`config.mk`:
```
export PLATFORM = asap7
export DESIGN_NAME = alu_mc
export DESIGN_NICKNAME = d
export VERILOG_FILES = /design/src/rtl/alu_pkg.sv /design/src/rtl/alu_mul.sv /design/src/rtl/alu_mc.sv
export SDC_FILE = /design/constraint.sdc
export NUM_CORES = 1
export LEC_CHECK = 0
export CORE_ASPECT_RATIO = 0.75
export CORE_UTILIZATION = 45
export CORNER = BC
export CTS_CLUSTER_SIZE = 28
export DETAILED_ROUTE_END_ITERATION = 12
export DONT_BUFFER_PORTS = 1
export PLACE_DENSITY = 0.74
export SLEW_MARGIN = 20
export SYNTH_ARGS = -nofsm -noshare
export SYNTH_HDL_FRONTEND = slang
export SYNTH_SLANG_ARGS = --single-unit
```
`constraint.sdc`:
```
# times in ps, capacitances in fF
create_clock -name clk -period 549 [get_ports clk]
set_input_delay 54.9 -clock clk [delete_from_list [all_inputs] [get_ports clk]]
set_output_delay 54.9 -clock clk [all_outputs]
set_load 5 [all_outputs]
```
`src/rtl/alu_pkg.sv`:
```
// Shared op-code constants, FSM state type and default width for the multi-cycle ALU.
package alu_pkg;
    localparam int WIDTH_DEF = 8;

    localparam logic [3:0] OP_ADD  = 4'd0;
    localparam logic [3:0] OP_SUB  = 4'd1;
    localparam logic [3:0] OP_AND  = 4'd2;
    localparam logic [3:0] OP_OR   = 4'd3;
    localparam logic [3:0] OP_XOR  = 4'd4;
    localparam logic [3:0] OP_NOT  = 4'd5;
    localparam logic [3:0] OP_PASS = 4'd6;
    localparam logic [3:0] OP_ADC  = 4'd7;
    localparam logic [3:0] OP_SBC  = 4'd8;
    localparam logic [3:0] OP_SHL  = 4'd9;
    localparam logic [3:0] OP_SHR  = 4'd10;
    localparam logic [3:0] OP_MUL  = 4'd11;

    typedef enum logic {IDLE, RUN} state_e;
endpackage

```
`src/rtl/alu_mul.sv`:
```
// Shift-add unsigned multiplier, one partial product per cycle.
// done is high during the final cycle; product then holds the finished value for the parent to register.
module alu_mul #(
    parameter int WIDTH = alu_pkg::WIDTH_DEF
) (
    input  logic               clk,
    input  logic               rst,
    input  logic               start,
    input  logic [WIDTH-1:0]   a,
    input  logic [WIDTH-1:0]   b,
    output logic               done,
    output logic [2*WIDTH-1:0] product
);
    localparam int CW = $clog2(WIDTH + 1);

    logic [2*WIDTH-1:0] acc;
    logic [2*WIDTH-1:0] mcand;
    logic [WIDTH-1:0]   mplier;
    logic [CW-1:0]      cnt;

    always_comb begin
        product = acc + (mplier[0] ? mcand : '0);
        done    = (cnt == CW'(1));
    end

    always_ff @(posedge clk or posedge rst) begin
        if (rst) begin
            acc    <= '0;
            mcand  <= '0;
            mplier <= '0;
            cnt    <= '0;
        end else if (start) begin
            acc    <= '0;
            mcand  <= {{WIDTH{1'b0}}, a};
            mplier <= b;
            cnt    <= CW'(WIDTH);
        end else if (cnt != '0) begin
            acc    <= product;
            mcand  <= mcand << 1;
            mplier <= mplier >> 1;
            cnt    <= cnt - CW'(1);
        end
    end
endmodule

```
`src/rtl/alu_mc.sv`:
```
// Multi-cycle ALU: single-cycle arithmetic/logic, bit-serial shifts, shift-add multiply.
module alu_mc
    import alu_pkg::*;
#(
    parameter int WIDTH = WIDTH_DEF
) (
    input  logic             clk,
    input  logic             rst,
    input  logic             start,
    input  logic [3:0]       op,
    input  logic [WIDTH-1:0] a,
    input  logic [WIDTH-1:0] b,
    input  logic             cin,
    output logic             busy,
    output logic             done,
    output logic [WIDTH-1:0] out,
    output logic [WIDTH-1:0] out_hi,
    output logic             CY,
    output logic             Z,
    output logic             N,
    output logic             OV
);
    localparam int CW  = $clog2(WIDTH + 1);
    localparam int MSB = WIDTH - 1;

    state_e             state;
    logic [3:0]         op_q;
    logic [WIDTH-1:0]   sh;
    logic [CW-1:0]      cnt;
    logic [CW-1:0]      sh_cnt;
    logic [WIDTH:0]     sum;
    logic [WIDTH-1:0]   r1;
    logic               c1, v1, is_shift;
    logic [WIDTH-1:0]   sh_nx;
    logic               sh_bit;
    logic               mul_done;
    logic [2*WIDTH-1:0] product;

    assign busy     = (state == RUN);
    assign is_shift = (op == OP_SHL) || (op == OP_SHR);
    assign sh_cnt   = (32'(b) >= WIDTH) ? CW'(WIDTH) : CW'(b);
    assign sh_nx    = (op_q == OP_SHL) ? (sh << 1) : (sh >> 1);
    assign sh_bit   = (op_q == OP_SHL) ? sh[MSB] : sh[0];

    alu_mul #(.WIDTH(WIDTH)) u_mul (
        .clk(clk), .rst(rst),
        .start(start && state == IDLE && op == OP_MUL),
        .a(a), .b(b), .done(mul_done), .product(product)
    );

    // Single-cycle result; a zero-count shift lands here as a pass-through of a.
    always_comb begin
        sum = '0;
        r1  = '0;
        c1  = 1'b0;
        v1  = 1'b0;
        case (op)
            OP_ADD, OP_ADC: begin
                sum = {1'b0, a} + {1'b0, b} + {{WIDTH{1'b0}}, cin && op == OP_ADC};
                r1  = sum[MSB:0];
                c1  = sum[WIDTH];
                v1  = (a[MSB] == b[MSB]) && (r1[MSB] != a[MSB]);
            end
            OP_SUB, OP_SBC: begin
                sum = {1'b0, a} - {1'b0, b} - {{WIDTH{1'b0}}, cin && op == OP_SBC};
                r1  = sum[MSB:0];
                c1  = sum[WIDTH];
                v1  = (a[MSB] != b[MSB]) && (r1[MSB] != a[MSB]);
            end
            OP_AND:         r1 = a & b;
            OP_OR:          r1 = a | b;
            OP_XOR:         r1 = a ^ b;
            OP_NOT:         r1 = ~a;
            OP_SHL, OP_SHR: r1 = a;
            default:        r1 = b;
        endcase
    end

    always_ff @(posedge clk or posedge rst) begin
        if (rst) begin
            state  <= IDLE;
            op_q   <= '0;
            sh     <= '0;
            cnt    <= '0;
            done   <= 1'b0;
            out    <= '0;
            out_hi <= '0;
            CY     <= 1'b0;
            Z      <= 1'b0;
            N      <= 1'b0;
            OV     <= 1'b0;
        end else begin
            done <= 1'b0;
            case (state)
                IDLE: if (start) begin
                    op_q <= op;
                    if (op == OP_MUL) begin
                        state <= RUN;
                    end else if (is_shift && sh_cnt != '0) begin
                        state <= RUN;
                        sh    <= a;
                        cnt   <= sh_cnt;
                    end else begin
                        done   <= 1'b1;
                        out    <= r1;
                        out_hi <= '0;
                        CY     <= c1;
                        Z      <= (r1 == '0);
                        N      <= r1[MSB];
                        OV     <= v1;
                    end
                end
                RUN: if (op_q == OP_MUL) begin
                    if (mul_done) begin
                        state  <= IDLE;
                        done   <= 1'b1;
                        out    <= product[MSB:0];
                        out_hi <= product[2*WIDTH-1:WIDTH];
                        CY     <= (product[2*WIDTH-1:WIDTH] != '0);
                        Z      <= (product == '0);
                        N      <= product[2*WIDTH-1];
                        OV     <= 1'b0;
                    end
                end else begin
                    sh  <= sh_nx;
                    cnt <= cnt - CW'(1);
                    if (cnt == CW'(1)) begin
                        state  <= IDLE;
                        done   <= 1'b1;
                        out    <= sh_nx;
                        out_hi <= '0;
                        CY     <= sh_bit;
                        Z      <= (sh_nx == '0);
                        N      <= sh_nx[MSB];
                        OV     <= 1'b0;
                    end
                end
                default: state <= IDLE;
            endcase
        end
    end
endmodule

```
==> impl_metrics.tcl, run 1 <==
set metrics [dict create \
    run_status "finished, final reports clean" \
    rows 49 \
    grt_pass1_wl_um 3600 \
    tightest_slew_ps 202 \
    wl_per_cell_um 2.43 \
    max_freq_mhz 2410 \
    synth_cell_types 44 \
    reg2reg_slack_ps 134 \
    clkSinkCount 82 \
    yosys.area_share.simple_pct 22.0 \
    finalWorstSetupSlack_ps 134 \
    crit_arrival_ps 460 \
    fin_crit_sh_pct 75.5 \
    synth_top_area_cell "DFFASRHQNx1" \
    fin_skew_ps 5.42 \
    grt-ovfl-total 0 \
    slew_headroom_pct 36.7 \
    synth_top_area_share_pct 29.2 \
    rsz0062_at_grt "no" \
    ys_ff_latch 82 \
    antenna_cells 0 \
    yosysSeqAreaShare_pct 29.2 \
    synth.cell_area_um2 106 \
    syn2layout_area_growth_pct 2.93 \
    firstDrtPassIters 4 \
    htree_levels 3 \
    crit_fanout 16 \
    async_flop_share_pct 100 \
    cts_root_buf "BUFx4" \
    cts_tree "done" \
    startpoint_type "flop" \
    synth_common_cells "92 x INVx1, 82 x DFFASRHQNx1, 68 x AO21x1, 62 x BUFx2, 57 x NAND2x1" \
    fin_nets 889 \
    synth_fa_ha_area_share_pct 4.23 \
    drt_wl_total_um 2340 \
    viasPerCell 8.29 \
    cap_violations 0 \
    final_antenna_net_count 0 \
    ff2ff_path_depth 13 \
    path_class "flop to flop" \
    cts_setup_buffers 0 \
    cts_hold_buf 0 \
    p_leak_nw 58.9 \
    synthFlopType "DFFASRHQNx1" \
    numCtsBuffers 9 \
    die_w_um 19.8 \
    synth_xor_area_share_pct 8.44 \
    cp-end-kind "flop" \
    clock_latency_ps 51 \
    hp-class "primary input to async pin" \
    portBuffers 0 \
    cts_buffer_depth 2 \
    setup_viol 0 \
    power_density_nw_per_um2 17500 \
    first_global_vias 6631 \
    synth_warnings 1 \
    place_inst 946 \
    timing.rr.end "CY" \
    r2r-start "u_mul.mplier[0]" \
    required_ps 595 \
    dpl.hpwl_um 1730 \
    vias 7976 \
    yosys-top-cells-area "DFFASRHQNx1 29%, XNOR2x2 6.8%, AO21x1 5.6%, OA211x2 5.4%, NAND2x1 4.7%" \
    dieHeight_um 15.3 \
    yosysMostFrequentCell "INVx1" \
    vdd_ir_drop_max_uv 4550 \
    place.gp.congestion 0.608 \
    path_clk_slew_ps 22 \
    postCtsResizedCells 0 \
    layout-drive-gt1-share_pct 30.1 \
    synth_compound_area_share_pct 26.9 \
    drc 0 \
    synth_comb_area_leader "compound AO/OA/AOI/OAI gates" \
    dp_slack_ps 137 \
    gr-usage-all-layers_pct 9.42 \
    dieArea_um2 303 \
    layout.cells.non_filler 962 \
    io_pins 46 \
    period_minus_slack_ps 415 \
    crit_path_start "u_mul.mplier[0]" \
    avgSynthCellArea_um2 0.128 \
    coreArea_um2 234 \
    hold_viol 0 \
    synth_cells 832 \
    start_util_pct 45.4 \
    grt_max_degree 57 \
    drt_iter0_markers 263 \
    tns_ps 0 \
    slew_viol_final 0 \
]
## where the power goes
| group | leakage (nW) | internal, W | switching, W |
|---|---|---|---|
| registers | 9.45 | 0.000366 | 0.000156 |
| logic | 48.1 | 0.000656 | 0.000593 |
| clock network | 1.30 | 0.0000559 | 0.0000908 |
## through the flow
step	power, W	utilization (%)	hold slack [ps]	instance area (um2)
floorplan	0.00171	-	36.9	110
global placement	0.00176	45.9	39.1	108
detailed placement	0.00177	45.9	38.6	108
CTS	0.00191	46.7	4.09	110
global route	0.00199	46.7	1.80	110
finish	0.00192	46.7	2.21	110
## cell usage in the layout, fill, tap and decap left out, drive strengths merged, types with 10 or more instances in the layout
cell type / count
AND2: 33
AND3: 25
AND4: 13
AO21: 68
AO221: 14
AO32: 13
AOI21: 18
BUF: 15
DFFASRHQN: 82
INV: 97
MAJ: 25
NAND2: 57
NOR2: 41
OA21: 30
OA211: 49
OAI21: 15
OAI22: 10
OR2: 25
OR3: 29
OR4: 11
TIEHI: 82
XNOR2: 45
XOR2: 11
## logic make-up after synthesis
group	count (synthesis)
flip-flops	82
AND/OR/NAND/NOR	254
adder cells (fa/ha/maj)	31
buffers and inverters	162
XOR/XNOR	56
other	1
AO/OA/AOI/OAI	246
## registers in the layout, summed over array words and instances (netlist names), 8 cells and up
register      flops
out_hi            8
u_mul.mcand      16
u_mul.mplier      8
u_mul.acc        16
sh                8
out               8
## cell type report
cell class              count  area, um2
clock buffers              10       1.09
well taps                  98       2.86
tie cells                  82       3.59
repair buffers              5      0.496
inverters                  92       4.04
fillers                  1181        125
clock inverters             6      0.802
flip-flops and latches     82       31.1
multi-input cells         587       65.6
## metal layers
metal  GRT usage [%]  part of all wire, %  wire, um  vias to the layer above
M2              25.2                   40       924                     4429
M6                 0                    0         0                        0
M7                 0                    0         0                        -
M5              1.70                  1.6        38                        0
M4              3.63                   16       374                       33
M3              15.9                   43      1000                      638
M1                 -                    -         -                     2876
## worst max path at each step
stage	end	slack, ps	cells after the start
final	CY	134	13
after global routing	CY	128	13
after CTS	CY	138	13
after detailed placement	Z	137	15
after global placement	Z	140	15
after floorplan	Z	156	16
## critical path, cell delays in order (launching register included)
cell and delay (ps):
DFFASRHQNx1 89, INVx1 37, OA21x2 22, OR3x1 23, AO33x2 30, OR4x1 31
NAND2x1 16, FAx1 17, XNOR2x2 24, XNOR2x2 24, AND3x1 20, NAND2x1 6
OR5x1 39, AO221x2 27
Power figures use the tool's default switching activity.
==> inputs of run 2 (changes only) <==
==> constraint.sdc (replaced) <==
# times in ps, capacitances in fF
create_clock -name clk -period 420 [get_ports clk]
set_input_delay 42 -clock clk [delete_from_list [all_inputs] [get_ports clk]]
set_output_delay 42 -clock clk [all_outputs]
set_load 5 [all_outputs]
==> run 2 against run 1 <==
Compared with the run above: sequential share of layout area fell by 0.41 points; count of clock-buffer cells in the layout rose by 1; utilization rose by 0.69 points; global-route usage barely moved; hold slack improved by 2.4 ps; clock skew fell by 1.5 ps; critical path type unchanged.
==> impl_metrics.tcl, run 2 (same netlist as run 1, synthesis figures left out) <==
set metrics [dict create \
    cts_buffer_depth 2 \
    slew_viol_final 0 \
    reg2reg_slack_ps 47 \
    antenna_cells 0 \
    firstDrtPassIters 4 \
    grt-ovfl-total 0 \
    drt_iter0_markers 244 \
    n_fill_cell 1188 \
    htree_levels 3 \
    p_switching_w 0.00109 \
    startpoint_type "flop" \
    fin_crit_sh_pct 88.9 \
    first_global_vias 6639 \
    tightest_slew_ps 220 \
    rows 49 \
    layout_common_cells "91 x INVx1, 82 x DFFASRHQNx1, 82 x TIEHIx1" \
    layout-drive-gt1-share_pct 31.8 \
    wl_per_cell_um 2.38 \
    power_density_nw_per_um2 22700 \
    die_w_um 19.8 \
    p_leak_nw 60.2 \
    p_sw_share_pct 43.3 \
    path_class "flop to flop" \
    critical_path.top_delay_family "simple AND/OR/NAND/NOR gates" \
    setup_viol 0 \
    max_freq_mhz 2680 \
    power.internal_w 0.00143 \
    cap_violations 0 \
    path_depth 12 \
    crit_chain "BUFx6f, OR5x1, AO33x2, OR4x1, NAND2x1, FAx1, XNOR2x2, XNOR2x2, AND3x1, NAND2x1, OR5x1, AO221x2" \
    clock_latency_ps 50 \
    syn2layout_area_growth_pct 4.45 \
    required_ps 466 \
    ff_latch_area_um2 31.1 \
    final_common_cell "INVx1" \
    run_status "finished, final reports clean" \
    drt_wl_total_um 2340 \
    critPathMaxStageDelay_ps 53 \
    drc 0 \
    path_clk_slew_ps 20 \
    gr-usage-all-layers_pct 9.42 \
    tns_ps 0 \
    place.gp.congestion 0.588 \
    dpl.hpwl_um 1700 \
    hold_slack_ps 4.58 \
    critPathBufInv 1 \
    viasPerCell 8.16 \
    postCtsResizedCells 0 \
    period_minus_slack_ps 373 \
    crit_fanout 39 \
    crit_slowest_cell "DFFASRHQNx1" \
    power_frac_seq_pct 26.2 \
    power_w 0.00253 \
    fin_nets 911 \
    slew_headroom_pct 31.2 \
    top_regs "u_mul.acc x16, u_mul.mcand x16" \
    dieArea_um2 303 \
    cp-end-kind "flop" \
    grt_pass1_wl_um 3600 \
    hp-class "primary input to flop" \
    crit_arrival_ps 419 \
    final_antenna_net_count 0 \
    hold_viol 0 \
    numCtsBuffers 9 \
    hold_path_depth 2 \
    portBuffers 0 \
    cts_tree "done" \
    ff2ff_path_depth 12 \
    layout.cells.non_filler 984 \
    clkSinkCount 82 \
    io_pins 46 \
    place_inst 948 \
    vias 8027 \
    rsz0062_at_grt "no" \
    fin_skew_ps 3.94 \
    power_frac_clock_pct 8.2 \
    start_util_pct 45.4 \
    grt_max_degree 60 \
    vdd_ir_drop_max_uv 5990 \
    multi_input_area_um2 65.6 \
    dieHeight_um 15.3 \
    p_comb_share_pct 65.6 \
    coreArea_um2 234 \
    cts_root_buf "BUFx4" \
]
## run 2: changes by cell type in the layout (fill, tap and decap cells not counted), sizes merged
| cell | delta |
|---|---|
| CKINVDC | -1 |
| BUF | +23 |
## run 2: layout make-up
cell class / count / area share (%)
multi-input cells: 587 / 59.0
flip-flops and latches: 82 / 28.0
inverters: 92 / 3.63
tie cells: 82 / 3.23
well taps: 98 / 2.57
repair buffers: 27 / 1.92
clock buffers: 11 / 1.25
clock inverters: 5 / 0.446
## run 2: metrics by stage
step / instance area, um2 / setup WS (ps) / utilization, %
final: 111 / 46.6 / 47.4
after global routing: 111 / 41.0 / 47.4
after CTS: 111 / 52.8 / 47.4
after detailed placement: 108 / 50.0 / 46.0
after global placement: 108 / 56.8 / 46.0
after floorplan: 110 / 39.8 / -
## run 2: power by group through the flow
| stage | clock network [W] | logic, W | registers, W |
|---|---|---|---|
| floorplan | 0 | 0.00164 | 0.000593 |
| global placement | 0 | 0.00163 | 0.000667 |
| detailed placement | 0 | 0.00165 | 0.000667 |
| CTS | 0.000211 | 0.00165 | 0.000660 |
| global route | 0.000219 | 0.00172 | 0.000672 |
| finish | 0.000208 | 0.00166 | 0.000661 |
## run 2: path summary, 6_finish.rpt
path                                 startpoint             end
worst min-delay path                       a[4]  u_mul.mcand[4]
worst max register to register  u_mul.mplier[0]              CY
max in group asynchronous                   rst  u_mul.mcand[6]
min in group asynchronous                   rst       out_hi[2]
worst min register to register           out[0]          out[0]
worst max-delay path            u_mul.mplier[0]              CY
## run 2: timing repair
| item | in CTS | in global routing |
|---|---|---|
| hold buffers | 20 | 0 |
| setup buffers | 0 | 0 |
| endpoints found under the hold margin | 20 | 0 |
## run 2: worst reg2reg max path: cells and delay by family, from the launching register on
kind | cells | stage delay [ps]
AOI/OAI and AO/OA | 2 | 60
xor gates and xnor gates | 2 | 49
adders and majority gates | 1 | 18
buffers and inverters | 1 | 29
DFF | 1 | 53
and+or+nand+nor | 6 | 162
## run 2: layer usage
metal / GRT usage [%] / wire length (um) / vias up
M1: - / - / 2920
M2: 25.7 / 972 / 4508
M3: 15.8 / 985 / 563
M4: 3.35 / 344 / 36
M5: 1.59 / 36 / 0
M6: 0 / 0 / 0
M7: 0 / 0 / -
==> inputs of run 3 (changes only) <==
--- a/config.mk
+++ b/config.mk
@@ -6,6 +6,7 @@
 export NUM_CORES = 1
 export LEC_CHECK = 0
 export CORE_ASPECT_RATIO = 0.75
+export CORE_MARGIN = 1.5
 export CORE_UTILIZATION = 45
 export CORNER = BC
 export CTS_CLUSTER_SIZE = 28
==> run 3 against run 2 <==
Compared with the run above: largest cell class unchanged; critical path type unchanged; global-route usage shrank 0.98 points; first-iteration DRC count grew 1.2%; clock skew grew 0.39 ps; largest power group unchanged; routed wire length grew 2.4%; register-to-register slack lost 17 ps; hold slack lost 2.0 ps.
==> impl_metrics.tcl, run 3 (same netlist as run 1, synthesis figures left out) <==
set metrics [dict create \
    max_freq_mhz 2560 \
    viasPerCell 8.20 \
    period_minus_slack_ps 390 \
    p_leak_nw 60.0 \
    min_from "a[7]" \
    fin_nets 912 \
    critPathMaxStageDelay_ps 51 \
    die_w_um 20.8 \
    place_inst 945 \
    critPathBufInv 1 \
    setup_viol 0 \
    required_ps 471 \
    postCtsResizedCells 0 \
    first_global_vias 6801 \
    dieArea_um2 339 \
    path_class "flop to flop" \
    tns_ps 0 \
    drt_wl_total_um 2390 \
    gr-usage-all-layers_pct 8.43 \
    ff_latch_area_um2 31.1 \
    syn2layout_area_growth_pct 5.06 \
    hold_slack_ps 2.61 \
    portBuffers 0 \
    cts_tree "done" \
    n_fill_cell 1199 \
    hold_end "u_mul.mcand[7]" \
    run_status "finished, final reports clean" \
    htree_levels 3 \
    fin_util_pct 48.7 \
    coreArea_um2 230 \
    top_regs "u_mul.acc x16, u_mul.mcand x16" \
    grt-ovfl-total 0 \
    clock_latency_ps 52 \
    place_area_um2 108 \
    wl_per_cell_um 2.44 \
    layout_common_cells "91 x INVx1, 82 x DFFASRHQNx1, 82 x TIEHIx1" \
    drc 0 \
    vias 8058 \
    timing.rr.end "CY" \
    vdd_ir_drop_max_uv 6480 \
    crit_arrival_ps 441 \
    power_density_nw_per_um2 22500 \
    r2r-start "u_mul.mplier[0]" \
    rsz0062_at_grt "no" \
    final_antenna_net_count 0 \
    layout.cells.non_filler 983 \
    numCtsBuffers 9 \
    rows 48 \
    hold_path_depth 2 \
    dpl.hpwl_um 1750 \
    cp-end-kind "flop" \
    grt_pass1_wl_um 3690 \
    firstDrtPassIters 4 \
    ff2ff_path_depth 14 \
    crit_top_cell "XNOR2x2" \
    fin_skew_ps 4.33 \
    multi_input_area_um2 65.6 \
    start_util_pct 46.4 \
    slew_headroom_pct 32.0 \
    io_pins 46 \
    final_area_um2 112 \
    antenna_cells 0 \
    crit_slowest_cell "DFFASRHQNx1" \
    tightest_slew_ps 218 \
    cap_violations 0 \
    critical_path.top_delay_family "simple AND/OR/NAND/NOR gates" \
    grt_max_degree 63 \
    crit_chain "BUFx6f, NOR2x1, XNOR2x2, OAI22x1, AOI21x1, OR4x1, NAND2x1, FAx1, XNOR2x2, XNOR2x2, AND3x1, NAND2x1, OR5x1, AO221x2" \
    dieHeight_um 16.3 \
    fin_crit_sh_pct 92.9 \
    hp-class "primary input to flop" \
    drt_iter0_markers 247 \
    slew_viol_final 0 \
    hold_viol 0 \
    reg2reg_slack_ps 30 \
    path_clk_slew_ps 23 \
    clkSinkCount 82 \
    cts_root_buf "BUFx4" \
    cts_buffer_depth 2 \
    final_common_cell "INVx1" \
    place.gp.congestion 0.581 \
    crit_fanout 46 \
    layout-drive-gt1-share_pct 31.9 \
    startpoint_type "flop" \
]
-- run 3: changes by cell type in the layout (fill, tap and decap cells not counted), sizes merged --
cell	change
BUF	-1
INV	-2
CKINVDC	+4
-- run 3: final cells by class --
type	count	area share (%)
Multi-Input combinational cell	587	58.7
Sequential cell	82	27.8
Inverter	92	3.61
Tie cell	82	3.21
Tap cell	96	2.50
Timing Repair Buffer	28	1.96
Clock inverter	7	1.43
Clock buffer	9	0.822
-- run 3: worst max-delay path by stage --
stage                                from  end  cells after the start
after floorplan                     op[3]    Z                     16
after global placement    u_mul.mplier[0]   CY                     14
after detailed placement            op[3]    Z                     15
after CTS                 u_mul.mplier[0]   CY                     14
after global routing      u_mul.mplier[0]   CY                     14
final                     u_mul.mplier[0]   CY                     14
-- run 3: per-stage QoR --
| stage | setup slack, ps | power [W] |
|---|---|---|
| 2_1_floorplan | 39.8 | 0.00223 |
| 3_3_place_gp | 57.1 | 0.00230 |
| 3_5_place_dp | 49.5 | 0.00231 |
| 4_1_cts | 50.5 | 0.00251 |
| 5_1_grt | 22.8 | 0.00261 |
| 6_report | 29.8 | 0.00251 |
-- run 3: repair_timing --
| action | in CTS | in global routing |
|---|---|---|
| hold buffers | 20 | 2 |
| setup buffers | 0 | 0 |
| hold endpoints to repair | 20 | 2 |
-- run 3: report_power, final --
group / total (W) / internal [W] / switching [W] / leakage [nW]
registers: 0.000662 / 0.000479 / 0.000183 / 9.45
logic: 0.00166 / 0.000860 / 0.000796 / 49.2
clock network: 0.000197 / 0.0000679 / 0.000129 / 1.35
-- run 3: metal layers --
layer	part of all wire, %	routed length [um]	global-route usage [%]	up-vias
M7	0	0	0	-
M6	0	0	0	0
M5	1.3	30	1.35	0
M4	17	396	3.50	34
M3	42	1010	14.2	663
M2	40	957	22.4	4439
M1	-	-	-	2922
